**src/rtl/spi_pkg.sv**
```systemverilog
// spi_pkg: shared FSM state type, parameter ranges and width helper for the SPI master
package spi_pkg;
  typedef enum logic [1:0] {IDLE, SETUP, XFER, HOLD} state_e;
  localparam int unsigned DATA_W_MIN = 4;
  localparam int unsigned DATA_W_MAX = 32;
  localparam int unsigned DIV_MIN = 2;
  localparam int unsigned DIV_MAX = 65535;
  localparam int unsigned NUM_SS_MAX = 16;
  function automatic int unsigned cnt_w(input int unsigned n);
    return (n > 1) ? $clog2(n) : 1;
  endfunction
endpackage

```
**src/rtl/spi_clk_gen.sv**
```systemverilog
// spi_clk_gen: half-period divider producing the tick and leading/trailing sclk edge strobes
module spi_clk_gen
  import spi_pkg::*;
#(
  parameter int unsigned DIV = 4
) (
  input  logic clk,
  input  logic rst_n,
  input  logic en_i,
  input  logic act_i,
  output logic tick_o,
  output logic lead_o,
  output logic trail_o
);
  localparam int unsigned CW = cnt_w(DIV);
  logic [CW-1:0] cnt_q, cnt_d;
  logic ph_q, ph_d;
  logic edge_s;
  // the counter wraps on every tick, so each state change restarts it at 0
  always_comb begin
    tick_o = cnt_q == CW'(DIV - 1);
    edge_s = tick_o && act_i;
    lead_o = edge_s && !ph_q;
    trail_o = edge_s && ph_q;
    cnt_d = (!en_i || tick_o) ? '0 : cnt_q + 1'b1;
    ph_d = en_i ? ph_q ^ edge_s : 1'b0;
  end
  always_ff @(posedge clk or negedge rst_n) begin
    if (!rst_n) begin
      cnt_q <= '0;
      ph_q <= 1'b0;
    end else begin
      cnt_q <= cnt_d;
      ph_q <= ph_d;
    end
  end
endmodule

```
**src/rtl/spi_master_p.sv**
```systemverilog
// spi_master_p: single-frame SPI master with configurable mode, divider and slave selects
module spi_master_p
  import spi_pkg::*;
#(
  parameter int unsigned DATA_W = 8,
  parameter int unsigned DIV = 4,
  parameter int unsigned NUM_SS = 4,
  parameter bit CPOL = 1'b0,
  parameter bit CPHA = 1'b0
) (
  input  logic                      clk,
  input  logic                      rst_n,
  input  logic                      start,
  input  logic [DATA_W-1:0]         tx_data,
  input  logic [cnt_w(NUM_SS)-1:0]  ss_sel,
  output logic                      busy,
  output logic                      done,
  output logic [DATA_W-1:0]         rx_data,
  output logic                      sclk,
  output logic                      mosi,
  output logic [NUM_SS-1:0]         ss_n,
  input  logic                      miso
);
  localparam int unsigned BW = cnt_w(DATA_W);
  if (DATA_W < DATA_W_MIN || DATA_W > DATA_W_MAX || DIV < DIV_MIN || DIV > DIV_MAX ||
      NUM_SS < 1 || NUM_SS > NUM_SS_MAX) begin : g_param_err
    $error("spi_master_p: parameter out of range");
  end
  state_e state_q, state_d;
  logic [cnt_w(NUM_SS)-1:0] sel_q, sel_d;
  logic [DATA_W-1:0] tx_q, tx_d, rs_q, rs_d, rx_q, rx_d;
  logic [BW-1:0] bit_q, bit_d;
  logic arm_q, done_q, done_d, sclk_q, sclk_d, mosi_q, mosi_d;
  logic tick, lead, trail, accept;
  spi_clk_gen #(.DIV(DIV)) u_clk_gen (
    .clk     (clk),
    .rst_n   (rst_n),
    .en_i    (busy),
    .act_i   (state_q == SETUP || state_q == XFER),
    .tick_o  (tick),
    .lead_o  (lead),
    .trail_o (trail)
  );
  assign busy = state_q != IDLE;
  assign done = done_q;
  assign rx_data = rx_q;
  assign sclk = sclk_q;
  assign mosi = mosi_q;
  assign ss_n = busy ? ~(NUM_SS'(1) << sel_q) : '1;
  // arm_q blocks acceptance on the first edge after reset; done_q blocks it in the done cycle
  assign accept = start && arm_q && !done_q;
  always_comb begin
    state_d = state_q;
    done_d = 1'b0;
    sel_d = sel_q;
    tx_d = tx_q;
    mosi_d = mosi_q;
    rs_d = rs_q;
    rx_d = rx_q;
    bit_d = bit_q;
    sclk_d = sclk_q ^ (lead || trail);
    if (CPHA ? lead : trail) {mosi_d, tx_d} = {tx_q, 1'b0};
    if (CPHA ? trail : lead) rs_d = {rs_q[DATA_W-2:0], miso};
    if (trail) bit_d = bit_q + 1'b1;
    case (state_q)
      IDLE: if (accept) begin
        state_d = SETUP;
        sel_d = (32'(ss_sel) < NUM_SS) ? ss_sel : '0;
        {mosi_d, tx_d} = CPHA ? {1'b0, tx_data} : {tx_data, 1'b0};
        bit_d = '0;
        rs_d = '0;
      end
      SETUP: if (tick) state_d = XFER;
      XFER: if (trail && bit_q == BW'(DATA_W - 1)) state_d = HOLD;
      HOLD: if (tick) begin
        state_d = IDLE;
        done_d = 1'b1;
        rx_d = rs_q;
        mosi_d = 1'b0;
      end
      default: state_d = IDLE;
    endcase
  end
  always_ff @(posedge clk or negedge rst_n) begin
    if (!rst_n) begin
      state_q <= IDLE;
      arm_q <= 1'b0;
      done_q <= 1'b0;
      sel_q <= '0;
      tx_q <= '0;
      rs_q <= '0;
      rx_q <= '0;
      bit_q <= '0;
      sclk_q <= CPOL;
      mosi_q <= 1'b0;
    end else begin
      state_q <= state_d;
      arm_q <= 1'b1;
      done_q <= done_d;
      sel_q <= sel_d;
      tx_q <= tx_d;
      rs_q <= rs_d;
      rx_q <= rx_d;
      bit_q <= bit_d;
      sclk_q <= sclk_d;
      mosi_q <= mosi_d;
    end
  end
endmodule

```
**config.mk**
```make
export PLATFORM = ihp-sg13g2
export DESIGN_NAME = spi_master_p
export DESIGN_NICKNAME = d
export VERILOG_FILES = /design/src/rtl/spi_pkg.sv /design/src/rtl/spi_clk_gen.sv /design/src/rtl/spi_master_p.sv
export SDC_FILE = /design/constraint.sdc
export NUM_CORES = 1
export LEC_CHECK = 0
export ABC_AREA = 1
export BUFFER_PORTS_ARGS = -buffer_cell sg13g2_buf_2
export CAP_MARGIN = 20
export CORE_MARGIN = 22
export CORE_UTILIZATION = 59
export CTS_CLUSTER_DIAMETER = 200
export CTS_CLUSTER_SIZE = 6
export DETAILED_ROUTE_END_ITERATION = 8
export PLACE_DENSITY = 0.85
export SETUP_SLACK_MARGIN = 0.3
export SYNTH_ARGS = -nofsm -noshare
export SYNTH_HDL_FRONTEND = slang
export SYNTH_SLANG_ARGS = --single-unit
export TNS_END_PERCENT = 10
```
**constraint.sdc**
```tcl
create_clock -name clk -period 3.3 [get_ports clk]
set_clock_uncertainty 0.15 [all_clocks]
set_input_delay 0.33 -clock clk [delete_from_list [all_inputs] [get_ports clk]]
set_output_delay 0.33 -clock clk [all_outputs]
set_load 0.01 [all_outputs]
```
**ihp-sg13g2_excerpts/config.mk**
```make
# From ihp-sg13g2/config.mk (excerpt)
# A value set with ?= is a default, which the design's own settings replace.
export DONT_USE_CELLS += \
sg13g2_lgcp_1 \
sg13g2_sighold \
sg13g2_slgcp_1 \
sg13g2_dfrbp_2
export CORE_MARGIN ?= 17.5
export PLACE_DENSITY ?= 0.65
export MIN_ROUTING_LAYER    ?= Metal2
export MAX_ROUTING_LAYER    ?= Metal5
```
**ihp-sg13g2_excerpts/tech.lef**
```lef
# From ihp-sg13g2/lef/sg13g2_tech.lef (excerpt)
LAYER Metal2
  TYPE ROUTING ;
  DIRECTION VERTICAL ;
  PITCH 0.48 ;
  WIDTH 0.20 ;
END Metal2
LAYER Metal3
  TYPE ROUTING ;
  DIRECTION HORIZONTAL ;
  PITCH 0.42 ;
  WIDTH 0.20 ;
END Metal3
LAYER Metal4
  TYPE ROUTING ;
  DIRECTION VERTICAL ;
  PITCH 0.48 ;
  WIDTH 0.20 ;
END Metal4
LAYER Metal5
  TYPE ROUTING ;
  DIRECTION HORIZONTAL ;
  PITCH 0.42 ;
  WIDTH 0.20 ;
END Metal5
# From ihp-sg13g2/lef/sg13g2_stdcell.lef (excerpt)
SITE CoreSite
  CLASS CORE ;
  SIZE 0.48 BY 3.78 ;
END CoreSite
```
**ihp-sg13g2_excerpts/setRC.tcl**
```tcl
# From ihp-sg13g2/setRC.tcl (excerpt)
# kohm/um and pF/um, for estimates until the routed wires are extracted.
set_layer_rc -layer Metal2 -resistance 2.53519E-03 -capacitance 1.69121E-04
set_layer_rc -layer Metal3 -resistance 1.54329E-03 -capacitance 1.82832E-04
set_layer_rc -layer Metal4 -resistance 6.31424E-04 -capacitance 1.66454E-04
set_layer_rc -layer Metal5 -resistance 6.84051E-04 -capacitance 8.57431E-05
set_wire_rc -signal -resistance 2.07259E-03 -capacitance 1.73072E-04
set_wire_rc -clock -resistance 2.48603E-03 -capacitance 1.44812E-04
```
**ihp-sg13g2_excerpts/cells.lib**
```liberty
/* Parts of the Liberty data used for synthesis and timing (excerpt, values as in the source).
   Cells: for some kinds of gate, the type with the most total area after synthesis. Some cells of
   the worst setup path after layout are included. Some of that path's arcs have their delay table,
   with only the index points near the path's slews and loads. Of an arc's conditions, only those
   that set its delay on the path are kept. Everything else is left out. */
/* ihp-sg13g2/lib/sg13g2_stdcell_typ_1p20V_25C.lib */
library (sg13g2_stdcell_typ_1p20V_25C) {
  delay_model : table_lookup;
  capacitive_load_unit (1,pf);
  leakage_power_unit : "1pW";
  time_unit : "1ns";
  voltage_unit : "1V";
  input_threshold_pct_fall : 50;
  input_threshold_pct_rise : 50;
  nom_temperature : 25;
  nom_voltage : 1.2;
  output_threshold_pct_fall : 50;
  output_threshold_pct_rise : 50;
  slew_lower_threshold_pct_fall : 20;
  slew_lower_threshold_pct_rise : 20;
  slew_upper_threshold_pct_fall : 80;
  slew_upper_threshold_pct_rise : 80;
  operating_conditions (sg13g2_stdcell_typ_1p20V_25C) {
    process : 1;
    temperature : 25;
    voltage : 1.2;
  }
  lu_table_template (TIMING_DELAY_7x7ds1) {
    variable_1 : input_net_transition;
    variable_2 : total_output_net_capacitance;
  }
  cell (sg13g2_a21oi_1) {
    area : 9.072;
    cell_leakage_power : 114.477;
    pin (Y) {
      direction : "output";
      function : "!((A1*A2)+B1)";
      timing () {
        related_pin : "B1";
        timing_sense : negative_unate;
        timing_type : combinational;
        when : "(A1 * !A2)";
        cell_fall (TIMING_DELAY_7x7ds1) {
          index_1 ("0.0966, 0.174");
          index_2 ("0.001, 0.0234");
          values ( \
            "0.0440485, 0.120523", \
            "0.0556424, 0.155019" \
          );
        }
      }
    }
    pin (A1) {
      direction : "input";
      capacitance : 0.00301392;
      rise_capacitance : 0.00298592;
      fall_capacitance : 0.00304192;
    }
    pin (A2) {
      direction : "input";
      capacitance : 0.00304949;
      rise_capacitance : 0.00309582;
      fall_capacitance : 0.00300316;
    }
    pin (B1) {
      direction : "input";
      capacitance : 0.00287829;
      rise_capacitance : 0.0029488;
      fall_capacitance : 0.00280779;
    }
  }
  cell (sg13g2_buf_1) {
    area : 7.2576;
    pin (X) {
      direction : "output";
      function : "A";
      timing () {
        related_pin : "A";
        timing_sense : positive_unate;
        timing_type : combinational;
        cell_fall (TIMING_DELAY_7x7ds1) {
          index_1 ("0.0186, 0.0966, 0.174");
          index_2 ("0.001, 0.0234, 0.039");
          values ( \
            "0.0526983, 0.107891, 0.142774", \
            "0.0854813, 0.142136, 0.177085", \
            "0.105421, 0.163464, 0.198522" \
          );
        }
      }
    }
    pin (A) {
      direction : "input";
      capacitance : 0.00226339;
      rise_capacitance : 0.00229273;
      fall_capacitance : 0.00223405;
    }
  }
  cell (sg13g2_dfrbpq_1) {
    area : 48.9888;
    cell_leakage_power : 510.516;
    pin (Q) {
      direction : "output";
      function : "IQ";
      timing () {
        related_pin : "CLK";
        timing_sense : non_unate;
        timing_type : rising_edge;
        cell_rise (TIMING_DELAY_7x7ds1) {
          index_1 ("0.0186, 0.0966, 0.174");
          index_2 ("0.0234, 0.039");
          values ( \
            "0.221556, 0.264872", \
            "0.259702, 0.303134", \
            "0.28525, 0.328671" \
          );
        }
      }
    }
    pin (CLK) {
      direction : "input";
      capacitance : 0.00276968;
      rise_capacitance : 0.00296935;
      fall_capacitance : 0.00253673;
    }
    pin (D) {
      direction : "input";
      capacitance : 0.00141962;
      rise_capacitance : 0.00140953;
      fall_capacitance : 0.00142972;
    }
    pin (RESET_B) {
      direction : "input";
      capacitance : 0.00508666;
      rise_capacitance : 0.00509659;
      fall_capacitance : 0.00507838;
    }
    ff (IQ,IQN) {
      clear : "RESET_B'";
      clocked_on : "CLK";
      next_state : "D";
    }
  }
  cell (sg13g2_inv_1) {
    area : 5.4432;
    cell_leakage_power : 63.0032;
    pin (Y) {
      direction : "output";
      function : "!(A)";
    }
    pin (A) {
      direction : "input";
      capacitance : 0.00286745;
      rise_capacitance : 0.0029192;
      fall_capacitance : 0.00281571;
    }
  }
  cell (sg13g2_nand2_2) {
    area : 10.8864;
    pin (Y) {
      direction : "output";
      function : "!(A*B)";
      timing () {
        related_pin : "A";
        timing_sense : negative_unate;
        timing_type : combinational;
        cell_fall (TIMING_DELAY_7x7ds1) {
          index_1 ("0.174, 0.3294");
          index_2 ("0.001, 0.0468, 0.078");
          values ( \
            "0.0604594, 0.205843, 0.277278", \
            "0.0763355, 0.262417, 0.345925" \
          );
        }
      }
    }
    pin (A) {
      direction : "input";
      capacitance : 0.00559162;
      rise_capacitance : 0.00568422;
      fall_capacitance : 0.00549903;
    }
    pin (B) {
      direction : "input";
      capacitance : 0.00571313;
      rise_capacitance : 0.00595231;
      fall_capacitance : 0.00547395;
    }
  }
  cell (sg13g2_nor2_1) {
    area : 7.2576;
    cell_leakage_power : 82.9235;
    pin (Y) {
      direction : "output";
      function : "!(A+B)";
      timing () {
        related_pin : "B";
        timing_sense : negative_unate;
        timing_type : combinational;
        cell_rise (TIMING_DELAY_7x7ds1) {
          index_1 ("0.0186, 0.0966");
          index_2 ("0.001, 0.0234");
          values ( \
            "0.0354437, 0.167884", \
            "0.0583183, 0.203188" \
          );
        }
      }
    }
    pin (A) {
      direction : "input";
      capacitance : 0.00304068;
      rise_capacitance : 0.00301218;
      fall_capacitance : 0.00306918;
    }
    pin (B) {
      direction : "input";
      capacitance : 0.00291906;
      rise_capacitance : 0.00299277;
      fall_capacitance : 0.00284534;
    }
  }
  cell (sg13g2_o21ai_1) {
    area : 9.072;
    cell_leakage_power : 126.64;
    pin (Y) {
      direction : "output";
      function : "!((A1+A2)*B1)";
      timing () {
        related_pin : "A2";
        timing_sense : negative_unate;
        timing_type : combinational;
        cell_rise (TIMING_DELAY_7x7ds1) {
          index_1 ("0.0186, 0.0966, 0.174");
          index_2 ("0.001, 0.0234");
          values ( \
            "0.0584838, 0.216364", \
            "0.0878974, 0.251992", \
            "0.108542, 0.286795" \
          );
        }
      }
    }
    pin (A1) {
      direction : "input";
      capacitance : 0.00337155;
      rise_capacitance : 0.00346418;
      fall_capacitance : 0.00327892;
    }
    pin (A2) {
      direction : "input";
      capacitance : 0.0033406;
      rise_capacitance : 0.00352754;
      fall_capacitance : 0.00315366;
    }
    pin (B1) {
      direction : "input";
      capacitance : 0.00320963;
      rise_capacitance : 0.00329962;
      fall_capacitance : 0.00311964;
    }
  }
  cell (sg13g2_xnor2_1) {
    area : 14.5152;
    pin (Y) {
      direction : "output";
      function : "!(A^B)";
      timing () {
        related_pin : "B";
        timing_sense : non_unate;
        timing_type : combinational;
        cell_fall (TIMING_DELAY_7x7ds1) {
          index_1 ("0.0186, 0.0966, 0.174, 0.3294");
          index_2 ("0.001, 0.0234");
          values ( \
            "0.0417193, 0.137047", \
            "0.0675306, 0.173567", \
            "0.0833229, 0.204682", \
            "0.103702, 0.256029" \
          );
        }
      }
    }
    pin (A) {
      direction : "input";
      capacitance : 0.00562179;
      rise_capacitance : 0.00565498;
      fall_capacitance : 0.0055886;
    }
    pin (B) {
      direction : "input";
      capacitance : 0.00508831;
      rise_capacitance : 0.00510961;
      fall_capacitance : 0.00506701;
    }
  }
}
```
## Use of the excerpt's cells after synthesis

Cells by type:

| cell | count | total area (um2) |
|---|---|---|
| dfrbpq_1 | 38 | 1861.6 |
| o21ai_1 | 20 | 181.4 |
| a21oi_1 | 17 | 154.2 |
| nor2_1 | 17 | 123.4 |
| inv_1 | 21 | 114.3 |
| nand2_2 | 2 | 21.8 |
| xnor2_1 | 1 | 14.5 |
| other types (16) | 46 | 464.2 |
| all cells | 162 | 2935.4 |

## Slew, load and delay along the final worst setup path

With extracted wires. A load is pins plus wire; the timer also models wire resistance, so a delay can differ from the table's value at that load.

| start of the path | value |
|---|---|
| path type | register to register |
| clock arrival at the launching flip-flop | 0.2116 ns |

Arcs:

| cell | arc | edges | wire delay to the input (ns) | slew at the input (ns) | load (pF) | arc delay (ns) | output arrival (ns) |
|---|---|---|---|---|---|---|---|
| dfrbpq_1 | CLK to Q | rise to rise | 0.0000 | 0.0379 | 0.0358 | 0.2651 | 0.4767 |
| xnor2_1 | B to Y | rise to fall | 0.0006 | 0.1503 | 0.0108 | 0.1296 | 0.6069 |
| nor2_1 | B to Y | fall to rise | 0.0001 | 0.0876 | 0.0196 | 0.1744 | 0.7814 |
| nand2_2 | A to Y | rise to fall | 0.0003 | 0.1851 | 0.0073 | 0.0820 | 0.8637 |
| buf_1 | A to X | fall to fall | 0.0000 | 0.0597 | 0.0325 | 0.1460 | 1.0097 |
| buf_1 | A to X | fall to fall | 0.0002 | 0.1061 | 0.0341 | 0.1684 | 1.1784 |
| o21ai_1 | A2 to Y | fall to rise | 0.0004 | 0.1113 | 0.0069 | 0.1356 | 1.3144 |
| a21oi_1 | B1 to Y | rise to fall | 0.0001 | 0.1113 | 0.0027 | 0.0525 | 1.3670 |

| at the end point | value |
|---|---|
| arrival time | 1.3670 ns |
| required time | 3.2436 ns |
| setup slack | 1.8765 ns |

==> reports/metrics.cfg <==
[run_status]
status=completed

[floorplan]
taps=0
die_h_um=114.5
start_util_pct=61.57
num_rows=18
core-area_um2=4768
io_pins=30
die_w_um=114.5
fp.dieArea_um2=13120

[power]
static-leakage-power_uw=0.1081
p_per_area_nw_per_um2=289.8
power_uw=979.0
ir_worst_vdd_mv=4.453

[final_layout]
fin_area_um2=3378
fillerInstances=214
drive_above_1_share_pct=21.33
diodes=0
layout-area-overhead-vs-synth_pct=15.08
final_common_cell=dfrbpq_1
fin_util_pct=70.85
final_cell_mix=dfrbpq_1, buf_2, inv_1
nNetsFinal=225
stdcell_count=211

[yosys]
ys_types=23
netlist_area_um2=2936
synth.ff_latch_count=38
synthCells=162
synth_nets=176
ys_warn_count=1
syn_avg_cell_area_um2=18.12
synth-seq-area-share_pct=63.42

[route]
vias=1284
via_per_inst=6.085
drt-initial-drc-count=93
ant_nets=0
drc=0
drt_pass1_iterations=4
routed_wl_mm=5.177
wire_per_inst_um=24.54

[worst_setup_path]
startpoint=state_q[0]$_DFFE_PN0P_
max_stage_delay_ns=0.27
crit_family=buffers and inverters
arrival_ns=1.37
worstPathCellList=xnor2_1, nor2_1, nand2_2, buf_1, buf_1, o21ai_1, a21oi_1
cp.required_ns=3.24
crit_top_cell=buf_1
r2r-end=rs_q[5]$_DFF_PN0_
crit_path_start_kind=register
cp_max_fo=8
end_kind=register
reg2reg_depth=7
cpMaxStageDelayCell=dfrbpq_1
cp.depth=7
r2r_slack_ns=1.88
cp_num_buf_inv=2
r2r-start=state_q[0]$_DFFE_PN0P_
critPathKind=register to register

[sta]
maxSlewHeadroom_pct=86.92
slew_violations=0
fin_crit_sh_pct=43.14
fanout_violations=0
setup_viol=0
rsz0062_at_grt=no
min_period_ns=1.423
finalSetupTns_ns=0
tightest_slew_ns=0.3280
hold_violations=0
fmax_mhz=702.5

[placement]
dp_hpwl_mm=4.012
io_buffers=29
routabilityCongestion=0.4921
post-place-cells=200
place_area_um2=3237

[min_path]
hold_class=register to register
worstHoldStart=u_clk_gen.cnt_q[0]$_DFF_PN0_
min_to=u_clk_gen.cnt_q[0]$_DFF_PN0_
worstHoldPathCells=1

[clock_tree]
post-cts-setup-buffer-count=0
cts_tree=built
cts_inserted_buffers=9
cts_buffer_depth=2
cts.sinks=38
cts_root_buffer=buf_4
htreeDepth=3
cts_hold_buf=0
insertion_delay_ns=0.22
ctsResizeCount=0
clk_pin_slew_ns=0.04

[global_route]
grt_pass1_vias=1329
overflow=0
grtUsageTotal_pct=5.983
grt_max_degree=9
grt_pass1_wl_mm=8.208
grt_antenna_before_repair=0

[flow_run]
max_cap_viol_count=0

## cell families after synthesis
| group | Yosys count | synth area share (%) |
|---|---|---|
| AND/OR/NAND/NOR | 48 | 13.85 |
| AO/OA/AOI/OAI | 45 | 14.45 |
| flip-flops | 38 | 63.42 |
| buffers and inverters | 27 | 6.552 |
| XOR/XNOR | 3 | 1.483 |
| other | 1 | 0.2472 |
## through the flow
step | setup WS, ns | hold WS (ns)
after CTS | 1.902 | 0.1243
after detailed placement | 1.913 | 0.1136
after global placement | 2.015 | 0.1066
after global routing | 1.784 | 0.1176
final | 1.877 | 0.1194
after floorplan | 2.145 | 0.09560
## synth_stat cells
cell      count  share of area (%)
dfrbpq_1     38                 63
inv_1        21                3.9
o21ai_1      20                6.2
a21oi_1      17                5.3
nor2_1       17                4.2
nand2_1       8                2.0
a22oi_1       7                2.6
nand3_1       7                2.2
nor3_1        6                1.9
nor2b_1       3               0.93
buf_2         2               0.62
inv_4         2               0.74
nand2_2       2               0.74
nor2_2        2               0.74
xor2_1        2               0.99
a21o_1        1               0.43
buf_4         1               0.49
buf_8         1               0.80
nand2b_1      1               0.31
nand4_1       1               0.37
nor3_2        1               0.56
tiehi         1               0.25
xnor2_1       1               0.49
## layer usage
metal	global-route usage (%)	routed length (um)
Metal5	0	17
Metal4	0.1140	101
Metal2	17.26	3075
Metal3	7.862	1982
## area by class of cell
| type | count | area [um2] | share of cell area [%] |
|---|---|---|---|
| sequential | 38 | 1862 | 55.10 |
| multi-input combinational | 96 | 874.5 | 25.89 |
| timing repair buffer | 42 | 357.4 | 10.58 |
| inverter | 23 | 136.1 | 4.028 |
| clock buffer | 9 | 130.6 | 3.867 |
| clock inverter | 2 | 10.89 | 0.3222 |
| tie | 1 | 7.258 | 0.2148 |
## where the power goes
| group | switching [uW] | total (uW) | internal (uW) |
|---|---|---|---|
| clock network | 102 | 204 | 102 |
| registers | 16.2 | 681 | 665 |
| logic | 55.3 | 93.6 | 38.3 |
| total | 174 | 979 | 805 |
## worst max-delay path by stage
stage | end | slack, ns
floorplan | tx_q[6]$_DFF_PN0_ | 2.14
global placement | rs_q[4]$_DFF_PN0_ | 2.02
detailed placement | rs_q[5]$_DFF_PN0_ | 1.91
CTS | rs_q[5]$_DFF_PN0_ | 1.90
global route | rs_q[4]$_DFF_PN0_ | 1.78
finish | rs_q[5]$_DFF_PN0_ | 1.88
## flip-flops by register name, summed over array words and instances (netlist names)
name and count:
rs_q 8, rx_data 8, tx_q 8, bit_q 3, sel_q 2, state_q 2
u_clk_gen.cnt_q 2, arm_q 1, done 1, mosi 1, sclk 1, u_clk_gen.ph_q 1
(Power assumes the default switching activity.)
